## src/rtl/rx_byte_pack.sv

```systemverilog
// rx_byte_pack: parses the 24-bit SIGNAL field from the descrambled bit stream,
// skips the SERVICE bits, packs PSDU bits LSB-first into bytes and hands them
// out through a small show-ahead FIFO with a last-byte flag.
// Optional feature: define RX_BYTE_PACK_PARITY_CHK_EN to reject SIGNAL fields
// with bad even parity; otherwise only LENGTH==0 is rejected.
module rx_byte_pack #(
    parameter int SIG_BITS     = 24,
    parameter int SERVICE_BITS = 16,
    parameter int FIFO_DEPTH   = 4
) (
    input  logic        clk,
    input  logic        rst,
    input  logic        din,
    input  logic        din_vld,
    output logic        din_rdy,
    input  logic [7:0]  din_symb_cnt,
    output logic [7:0]  dout,
    output logic        dout_vld,
    input  logic        dout_rdy,
    output logic        dout_last,
    output logic [3:0]  sig_rate,
    output logic [11:0] sig_len,
    output logic        sig_vld,
    output logic        sig_err
);
    localparam int SigCntW  = $clog2(SIG_BITS + 1);
    localparam int ServCntW = $clog2(SERVICE_BITS + 1);
    localparam int PtrW     = $clog2(FIFO_DEPTH);
    localparam int CntW     = PtrW + 1;
    localparam logic [SigCntW-1:0]  SigLast  = SigCntW'(SIG_BITS - 1);
    localparam logic [ServCntW-1:0] ServLast = ServCntW'(SERVICE_BITS - 1);
    localparam logic [CntW-1:0]     FifoFull = CntW'(FIFO_DEPTH);

    typedef enum logic [2:0] {IDLE, SIG, SERV, DATA, DRAIN} state_t;

    state_t                r_state;
    state_t                w_state_nxt;
    logic [SIG_BITS-1:0]   r_sig_sr;
    logic [SigCntW-1:0]    r_sig_cnt;
    logic [ServCntW-1:0]   r_serv_cnt;
    logic [7:0]            r_acc;
    logic [2:0]            r_bit_cnt;
    logic [11:0]           r_byte_cnt;
    logic [3:0]            r_sig_rate;
    logic [11:0]           r_sig_len;
    logic                  r_sig_vld;
    logic                  r_sig_err;
    logic [8:0]            r_mem [FIFO_DEPTH];
    logic [PtrW-1:0]       r_wr_ptr;
    logic [PtrW-1:0]       r_rd_ptr;
    logic [CntW-1:0]       r_count;

    logic                  w_beat;
    logic                  w_is_sig;
    logic                  w_is_data;
    logic                  w_full;
    logic                  w_fifo_rd;
    logic                  w_fifo_wr;
    logic                  w_wr_last;
    logic [7:0]            w_wr_byte;
    logic                  w_sig_start;
    logic                  w_sig_done;
    logic                  w_sig_ok;
    logic                  w_parity_ok;
    logic [SIG_BITS-1:0]   w_sig_word;
    logic                  w_unused;

    assign w_full    = (r_count == FifoFull);
    assign din_rdy   = !w_full;
    assign w_beat    = din_vld && din_rdy;
    assign w_is_sig  = (din_symb_cnt == 8'd3);
    assign w_is_data = (din_symb_cnt > 8'd3);
    assign w_fifo_rd = (r_count != '0) && dout_rdy;

    // the complete SIGNAL word as it would look once the current bit is shifted in
    assign w_sig_word = {din, r_sig_sr[SIG_BITS-1:1]};
    assign w_wr_byte  = {din, r_acc[7:1]};
    assign w_wr_last  = ((r_byte_cnt + 12'd1) == r_sig_len);

`ifdef RX_BYTE_PACK_PARITY_CHK_EN
    assign w_parity_ok = ~(^w_sig_word[17:0]);
`else
    assign w_parity_ok = 1'b1;
`endif

    assign w_sig_ok = w_parity_ok && (w_sig_word[16:5] != 12'd0);
    assign w_unused = ^{r_sig_sr[0], w_sig_word[SIG_BITS-1:17], w_sig_word[4]};

    assign dout      = r_mem[r_rd_ptr][7:0];
    assign dout_vld  = (r_count != '0);
    assign dout_last = r_mem[r_rd_ptr][8] && dout_vld;
    assign sig_rate  = r_sig_rate;
    assign sig_len   = r_sig_len;
    assign sig_vld   = r_sig_vld;
    assign sig_err   = r_sig_err;

    // FSM state register
    always_ff @(posedge clk or posedge rst) begin
        if (rst) begin
            r_state <= IDLE;
        end else begin
            r_state <= w_state_nxt;
        end
    end

    // next-state logic; a symbol-3 beat mid-frame restarts SIGNAL parsing
    always_comb begin
        w_state_nxt = r_state;
        w_sig_start = 1'b0;
        w_sig_done  = 1'b0;
        w_fifo_wr   = 1'b0;
        if (w_beat) begin
            case (r_state)
                IDLE, DRAIN: begin
                    if (w_is_sig) begin
                        w_state_nxt = SIG;
                        w_sig_start = 1'b1;
                    end
                end
                SIG: begin
                    if (r_sig_cnt == SigLast) begin
                        w_sig_done  = 1'b1;
                        w_state_nxt = w_sig_ok ? SERV : DRAIN;
                    end
                end
                SERV: begin
                    if (w_is_sig && (r_serv_cnt != '0)) begin
                        w_state_nxt = SIG;
                        w_sig_start = 1'b1;
                    end else if (w_is_data && (r_serv_cnt == ServLast)) begin
                        w_state_nxt = DATA;
                    end
                end
                DATA: begin
                    if (w_is_sig) begin
                        w_state_nxt = SIG;
                        w_sig_start = 1'b1;
                    end else if (r_bit_cnt == 3'd7) begin
                        w_fifo_wr = 1'b1;
                        if (w_wr_last) begin
                            w_state_nxt = DRAIN;
                        end
                    end
                end
                default: w_state_nxt = IDLE;
            endcase
        end
    end

    // SIGNAL shifting, field latching, SERVICE skipping and byte packing
    always_ff @(posedge clk or posedge rst) begin
        if (rst) begin
            r_sig_sr   <= '0;
            r_sig_cnt  <= '0;
            r_serv_cnt <= '0;
            r_acc      <= '0;
            r_bit_cnt  <= '0;
            r_byte_cnt <= '0;
            r_sig_rate <= '0;
            r_sig_len  <= '0;
            r_sig_vld  <= 1'b0;
            r_sig_err  <= 1'b0;
        end else begin
            r_sig_vld <= 1'b0;
            r_sig_err <= 1'b0;
            if (w_sig_start) begin
                r_sig_sr   <= w_sig_word;
                r_sig_cnt  <= SigCntW'(1);
                r_serv_cnt <= '0;
                r_bit_cnt  <= '0;
                r_byte_cnt <= '0;
            end else if (w_beat) begin
                case (r_state)
                    SIG: begin
                        r_sig_sr  <= w_sig_word;
                        r_sig_cnt <= r_sig_cnt + SigCntW'(1);
                        if (w_sig_done) begin
                            if (w_sig_ok) begin
                                r_sig_rate <= w_sig_word[3:0];
                                r_sig_len  <= w_sig_word[16:5];
                                r_sig_vld  <= 1'b1;
                            end else begin
                                r_sig_err  <= 1'b1;
                            end
                        end
                    end
                    SERV: begin
                        if (w_is_data) begin
                            r_serv_cnt <= r_serv_cnt + ServCntW'(1);
                        end
                    end
                    DATA: begin
                        r_acc     <= w_wr_byte;
                        r_bit_cnt <= r_bit_cnt + 3'd1;
                        if (w_fifo_wr) begin
                            r_byte_cnt <= r_byte_cnt + 12'd1;
                        end
                    end
                    default: ;
                endcase
            end
        end
    end

    // show-ahead output FIFO; writes never collide with full because din_rdy gates them
    always_ff @(posedge clk or posedge rst) begin
        if (rst) begin
            r_wr_ptr <= '0;
            r_rd_ptr <= '0;
            r_count  <= '0;
            for (int i = 0; i < FIFO_DEPTH; i++) begin
                r_mem[i] <= '0;
            end
        end else begin
            if (w_fifo_wr) begin
                r_mem[r_wr_ptr] <= {w_wr_last, w_wr_byte};
                r_wr_ptr        <= r_wr_ptr + PtrW'(1);
            end
            if (w_fifo_rd) begin
                r_rd_ptr <= r_rd_ptr + PtrW'(1);
            end
            case ({w_fifo_wr, w_fifo_rd})
                2'b10:   r_count <= r_count + CntW'(1);
                2'b01:   r_count <= r_count - CntW'(1);
                default: r_count <= r_count;
            endcase
        end
    end
endmodule

```

## config.mk

```make
export PLATFORM = ihp-sg13g2
export DESIGN_NAME = rx_byte_pack
export DESIGN_NICKNAME = d
export VERILOG_FILES = /design/src/rtl/rx_byte_pack.sv
export SDC_FILE = /design/constraint.sdc
export NUM_CORES = 1
export LEC_CHECK = 0
export BUFFER_PORTS_ARGS = -buffer_cell sg13g2_buf_2
export CORE_ASPECT_RATIO = 1.5
export CORE_UTILIZATION = 60
export DETAILED_ROUTE_END_ITERATION = 8
export GPL_TIMING_DRIVEN = 0
export PLACE_DENSITY = 0.82
export SKIP_LAST_GASP = 1
export SLEW_MARGIN = 10
export SYNTH_ARGS = -nofsm -noshare
export SYNTH_HDL_FRONTEND = slang
export SYNTH_SLANG_ARGS = --single-unit
```

## constraint.sdc

```tcl
create_clock -name clk -period 5.27 [get_ports clk]
set_input_delay 0 -clock clk [delete_from_list [all_inputs] [get_ports clk]]
set_output_delay 0 -clock clk [all_outputs]
set_load 0.05 [all_outputs]
```

==> reports/qor.txt, run 1 <==
Hold Crit Class - in2reg
RSZ-0062 raised after global routing - false
reg2reg path depth - 12
vias - 4359
antenna violations before repair - 0
commonest non-fill, non-tap cell in the layout - dfrbpq_1
overflow left after global routing - 0
crit path kind - reg2reg
most frequent cells in the layout - dfrbpq_1 (119), mux2_1 (80), buf_2 (54)
dominant cells by area after synthesis - dfrbpq_1 (55%), mux2_1 (14%), mux4_1 (3.2%), nand3_1 (2.3%), o21ai_1 (2.3%)
max-fanout violation count - 1
RePlAce Congestion - 0.4906
Synth warnings - 1
worst hold stages - 6
# diodes - 0
Hold-fix buffers, CTS - 2
crit path max fanout - 8
Die Footprint - 0.02833 mm^2
Final Hold Fails - 0
I/O pin total - 42
Arr. time, crit path - 2110 ps
CTS max path bufs - 3
#FFs+latches synth - 119
final design utilization - 0.7465
Avg Cell Area, Syn - 20.81 um^2
terminus of the critical flop-to-flop path - sig_rate[3]
GRT Util Overall - 0.09472
CTS tree - built
post-cts sizing count - 0
fin crit period - 1867 ps
Synth top area share - 0.5514
min-delay src - din_vld
clock root buffer - buf_8
vias in the first global route - 4471
Post-CTS Setup Repair Bufs - 0
Fin Setup TNS - 0 ps
final hold slack - 31.58 ps
status - finished, violations left
CP required - 5510 ps
Die Width - 143.4 um
Synth Cell Area - 0.01057 mm^2
Max VDD drop - 0.003822 V
Final Cycle Share - 0.3543
fill cell count - 653
# H-tree levels - 5
first-pass GRT wire length - 30300 um
Clock Latency Late Sink - 360 ps
Initial Util - 0.6166
Detailed Route WL - 19210 um
Startpoint Class - register
DIE HEIGHT - 197.6 um
Residual DRC - 0
syn nets - 521
register area share after synthesis - 0.5514
Max-Cap Viols - 0
Fin Clk Skew - 5.793 ps
r2r setup slk - 3400 ps
Slew headroom - 0.8496
f_max - 535.5 MHz
Post-layout nets - 652
leakage - 384.9 nW
hold path endpoint - r_serv_cnt[0]
Cells after Synth - 508
routed vias/inst - 6.748
worst reg2reg startpoint - r_state[1]
CP Capture Type - register
I/O Buffers - 41
Slew @ Worst Pin - 377.0 ps
Antenna Nets Post-Route - 0
fin. max-slew vios - 0
drt wl/cell - 29.74 um
Syn-to-layout area delta - 21.06%
DP HPWL - 13320 um
core area - 0.01715 mm^2
first-pass iteration count of the detailed router - 4
share of cells above drive strength 1 - 0.1873
clock buffer count from CTS - 49
final setup vio count - 0
pwr dens - 246.0 mW/mm^2
DRT iter0 DRCs - 350
Post-synth top flop - dfrbpq_1
largest net degree at the start of global routing - 17
violated checks - max-fanout violations
Sink Count - 119
Synth area leader - dfrbpq_1
Tapcells - 0
count of different cell masters after synthesis - 33
row count - 42
Clock transition at path regs - 20 ps
routing by layer:
metal   routed length (um)  track usage  vias to the layer above  part of all wire
Metal4                1211     0.009779                        0             0.063
Metal2               11180       0.2615                     2015              0.58
Metal1                   -            -                     2180                 -
Metal3                6824       0.1220                      164              0.36
Metal5                   0            0                        -                 0
cells in the mapped netlist, types with 3 or more instances:
library cell  number
and2_1            10
and3_1             5
and4_1             3
mux4_1             9
nor4_2             3
nor3_2             3
nand3_1           27
nand4_1            9
nor2_1            26
buf_4              8
or2_1              4
nor3_1            13
nand2_1           27
a21o_1             8
nand2b_1           8
inv_1             16
o21ai_1           27
xor2_1             9
dfrbpq_1         119
nor4_1             8
nor2b_1            8
mux2_1            80
xnor2_1           14
a21oi_1           15
buf_1             16
buf_2             13
nand3b_1           8
a221oi_1           5
where the power goes:
part | switching, mW | internal [mW] | total, mW
Sequential | 0.0691 | 1.40 | 1.47
Combinational | 0.193 | 0.217 | 0.410
Clock | 0.363 | 0.903 | 1.27
per-stage QoR:
step	power (mW)	std cells	worst slack [ps]	cell area (um^2)
after global routing	3.241	646	3257	12800
after detailed placement	1.878	586	3437	11210
after global placement	1.853	549	2357	10940
final	3.149	646	3403	12800
after CTS	3.151	646	3399	12800
after floorplan	1.786	508	3023	10570
kinds of logic (layout without fill, tap and decap cells):
| group | count (synthesis) | after routing | synth area share |
|---|---|---|---|
| and+or+nand+nor | 166 | 166 | 0.1491 |
| DFF | 119 | 119 | 0.5514 |
| muxes | 89 | 89 | 0.1697 |
| AOI/OAI and AO/OA | 57 | 57 | 0.05457 |
| buffers and inverters | 54 | 192 | 0.04359 |
| xor gates and xnor gates | 23 | 23 | 0.03158 |
area by class of cell:
| type | instances | area (um^2) | area share |
|---|---|---|---|
| clock buffer | 49 | 1504 | 0.1175 |
| buffer | 38 | 373.8 | 0.02920 |
| inverter | 16 | 87.09 | 0.006805 |
| timing repair buffer | 80 | 673.1 | 0.05259 |
| clock inverter | 9 | 48.99 | 0.003828 |
| multi-input combinational | 335 | 4282 | 0.3346 |
| sequential | 119 | 5830 | 0.4555 |
registers in the layout, summed over array words and instances (netlist names):
name and cells:
r_acc 7, r_mem 36, r_count 3, r_sig_cnt 5
sig_rate 4, r_wr_ptr 2, sig_len 12, r_sig_sr 23
r_rd_ptr 2, sig_err 1, sig_vld 1, r_state 3
r_bit_cnt 3, r_byte_cnt 12, r_serv_cnt 5
how the worst max path moves through the flow:
stage	from	end	cells past startpoint
final	r_state[1]	sig_rate[3]	12
after detailed placement	r_count[2]	r_byte_cnt[9]	9
after global routing	r_state[1]	sig_rate[3]	12
after global placement	rst	r_sig_sr[5]	2
after floorplan	rst	r_acc[1]	1
after CTS	r_state[1]	sig_rate[3]	12
worst max-delay path: stages, from the launching register on:
cell and delay (ps):
dfrbpq_1 170, buf_4 70, buf_1 140, nand2b_1 130
nor2_1 90, and2_1 110, buf_2 100, nand3_1 160
nand3b_1 170, buf_4 140, buf_8 90, buf_1 190
mux2_1 190
Power figures use the tool's default switching activity.
==> run 2, diff against run 1 <==
clock period = 1.9 ns   (was 5.27 ns; I/O delays follow)
==> run 2 against run 1 <==
Via count grew 1.4%; global-route usage shrank 0.071 points; count of clock-buffer cells in the layout stayed put; critical path depth down 2; sequential power rose to 2.8 times the previous value; the flow still finishes with violations (max-fanout violations); maximum frequency up 4.8%; critical path type unchanged; largest cell class unchanged; flip-flop and latch count unchanged; clock power rose to 2.7 times the previous value.
==> reports/qor.txt, run 2 (synthesis gave the netlist of run 1 again) <==
status - finished, violations left
violated checks - max-fanout violations
Slew @ Worst Pin - 359.5 ps (-17.48 ps)
internal power - 7.000 mW (+180%)
crit path max fanout - 8 (unchanged)
crit path from - r_count[2]
fin crit period - 1782 ps (-85.20 ps)
Residual DRC - 0 (unchanged)
Arr. time, crit path - 2020 ps (-90 ps)
Max-Cap Viols - 0 (unchanged)
first-pass GRT wire length - 30180 um (-0.38%)
Largest Register - r_mem
CP required - 2140 ps (-3370 ps)
Die Width - 143.4 um (unchanged)
I/O Buffers - 41 (unchanged)
worst reg2reg startpoint - r_count[2]
Detailed Route WL - 19110 um (-0.55%)
Fin Setup TNS - 0 ps (unchanged)
Clock Latency Late Sink - 370 ps (about the same)
leakage - 383.9 nW (-0.25%)
terminus of the critical flop-to-flop path - r_sig_sr[11]
CTS tree - built
Final Hold Fails - 0 (unchanged)
number of flip-flops in the largest register - 36 (unchanged)
first-pass iteration count of the detailed router - 4 (unchanged)
Final Cycle Share - 0.9380 (+0.5836)
CP Capture Type - register
Sink Count - 119 (unchanged)
max-fanout violation count - 1 (unchanged)
Antenna Nets Post-Route - 0 (unchanged)
cell count along the critical path - 10 (-2)
GRT Util Overall - 0.09401 (-0.0007076)
Largest regs - r_mem (36), r_sig_sr (23)
slowest cell on the critical path - dfrbpq_1
overflow left after global routing - 0 (unchanged)
Startpoint Class - register
core area - 0.01715 mm^2 (unchanged)
CP bufs+invs - 4 (-2)
share of cells above drive strength 1 - 0.1926 (+0.005298)
Die Footprint - 0.02833 mm^2 (unchanged)
largest net degree at the start of global routing - 17 (unchanged)
final setup margin - 117.8 ps (-3285 ps)
CP Cell Sequence - nor2b_2, a21o_1, buf_1, nor3_2, and2_1, buf_2, nor2_2, buf_4, buf_1, mux2_1
f_max - 561.1 MHz (+4.8%)
fin. max-slew vios - 0 (unchanged)
clock buffer count from CTS - 49 (unchanged)
row count - 42 (unchanged)
crit path kind - reg2reg
most frequent CP cell - buf_1
clock root buffer - buf_8
Tapcells - 0 (unchanged)
crit path to - r_sig_sr[11]
RSZ-0062 raised after global routing - false
Slew headroom - 0.8566 (+0.006973)
DP HPWL - 13360 um (+0.31%)
vias in the first global route - 4485 (+0.31%)
# diodes - 0 (unchanged)
RePlAce Congestion - 0.5024 (+2.4%)
final design utilization - 0.7481 (+0.001693)
most frequent cells in the layout - dfrbpq_1 (119), mux2_1 (80), buf_2 (57)
commonest non-fill, non-tap cell in the layout - dfrbpq_1
Syn-to-layout area delta - 21.33%
Hold Crit Class - in2reg
worst hold stages - 6 (unchanged)
Place WS - 87.42 ps (-3350 ps)
# H-tree levels - 5 (unchanged)
clock share of power - 0.401 (about the same)
Post-layout nets - 655 (+0.46%)
DRT iter0 DRCs - 258 (-26%)
reg2reg path depth - 10 (-2)
combinational power share - 0.130 (about the same)
CTS max path bufs - 3 (unchanged)
r2r setup slk - 120 ps (-3280 ps)
Max VDD drop - 0.005912 V (+55%)
part of the power in registers - 0.469 (about the same)
vias - 4422 (+1.4%)
I/O pin total - 42 (unchanged)
cell family with most CP delay - buffers and inverters
DIE HEIGHT - 197.6 um (unchanged)
Fin Clk Skew - 10.51 ps (+4.714 ps)
Sw Pwr - 1.700 mW (+170%)
Initial Util - 0.6166 (unchanged)
antenna violations before repair - 0 (unchanged)
drt wl/cell - 29.44 um (-1.0%)
Max stage delay on crit path - 220 ps (+30 ps)
Sw Ratio - 0.1954 (-0.003103)
final setup vio count - 0 (unchanged)
Clock transition at path regs - 20 ps (about the same)
routed vias/inst - 6.814 (+0.98%)
pwr dens - 678.3 mW/mm^2 (+180%)
run 2: per-layer routing:
metal   vias up  routed length, um  track usage
Metal2     2068              11280       0.2677
Metal1     2171                  -            -
Metal5        -                 18            0
Metal3      180               6698       0.1174
Metal4        3               1114     0.006151
run 2: worst min-delay path by stage:
stage	startpoint	endpoint	slack (ps)
after floorplan	dout_rdy	r_rd_ptr[1]	120
after global placement	dout_rdy	r_rd_ptr[1]	220
after detailed placement	dout_rdy	r_rd_ptr[1]	230
after CTS	din_vld	r_serv_cnt[0]	40
after global routing	rst	sig_err	70
final	din_vld	r_serv_cnt[0]	50
run 2: timing repair:
action | in CTS | in global routing
hold endpoints to repair | 11 | 0
hold buffers | 2 | 0
setup endpoints to repair | 0 | 29
setup buffers | 0 | 3
resized for setup | 0 | 2
run 2: layout make-up:
type,instances,area [um^2]
Sequential cell,119,5830
Fill cell,649,4318
Multi-Input combinational cell,335,4282
Clock buffer,49,1504
Timing Repair Buffer,83,700.4
Buffer,38,373.8
Inverter,16,88.91
Clock inverter,9,48.99
run 2: worst reg2reg max path, stage delays in order, from the launching register on:
cell	delay, ps
dfrbpq_1	220
nor2b_2	170
a21o_1	130
buf_1	160
nor3_2	90
and2_1	90
buf_2	90
nor2_2	140
buf_4	150
buf_1	210
mux2_1	220
run 2: power by group through the flow:
stage / clock (mW) / combinational [mW] / sequential (mW)
floorplan: 0 / 0.896 / 4.05
global placement: 0 / 1.04 / 4.09
detailed placement: 0 / 1.10 / 4.10
CTS: 3.50 / 1.13 / 4.08
global route: 3.63 / 1.22 / 4.11
finish: 3.49 / 1.13 / 4.08
run 2: through the flow:
step | power, mW | cells | instance area [um^2] | hold WS [ps]
after global routing | 8.957 | 649 | 12830 | 65.23
final | 8.701 | 649 | 12830 | 45.09
after CTS | 8.707 | 646 | 12800 | 40.16
after detailed placement | 5.201 | 586 | 11210 | 225.4
after global placement | 5.125 | 549 | 10950 | 221.9
after floorplan | 4.942 | 508 | 10570 | 122.6
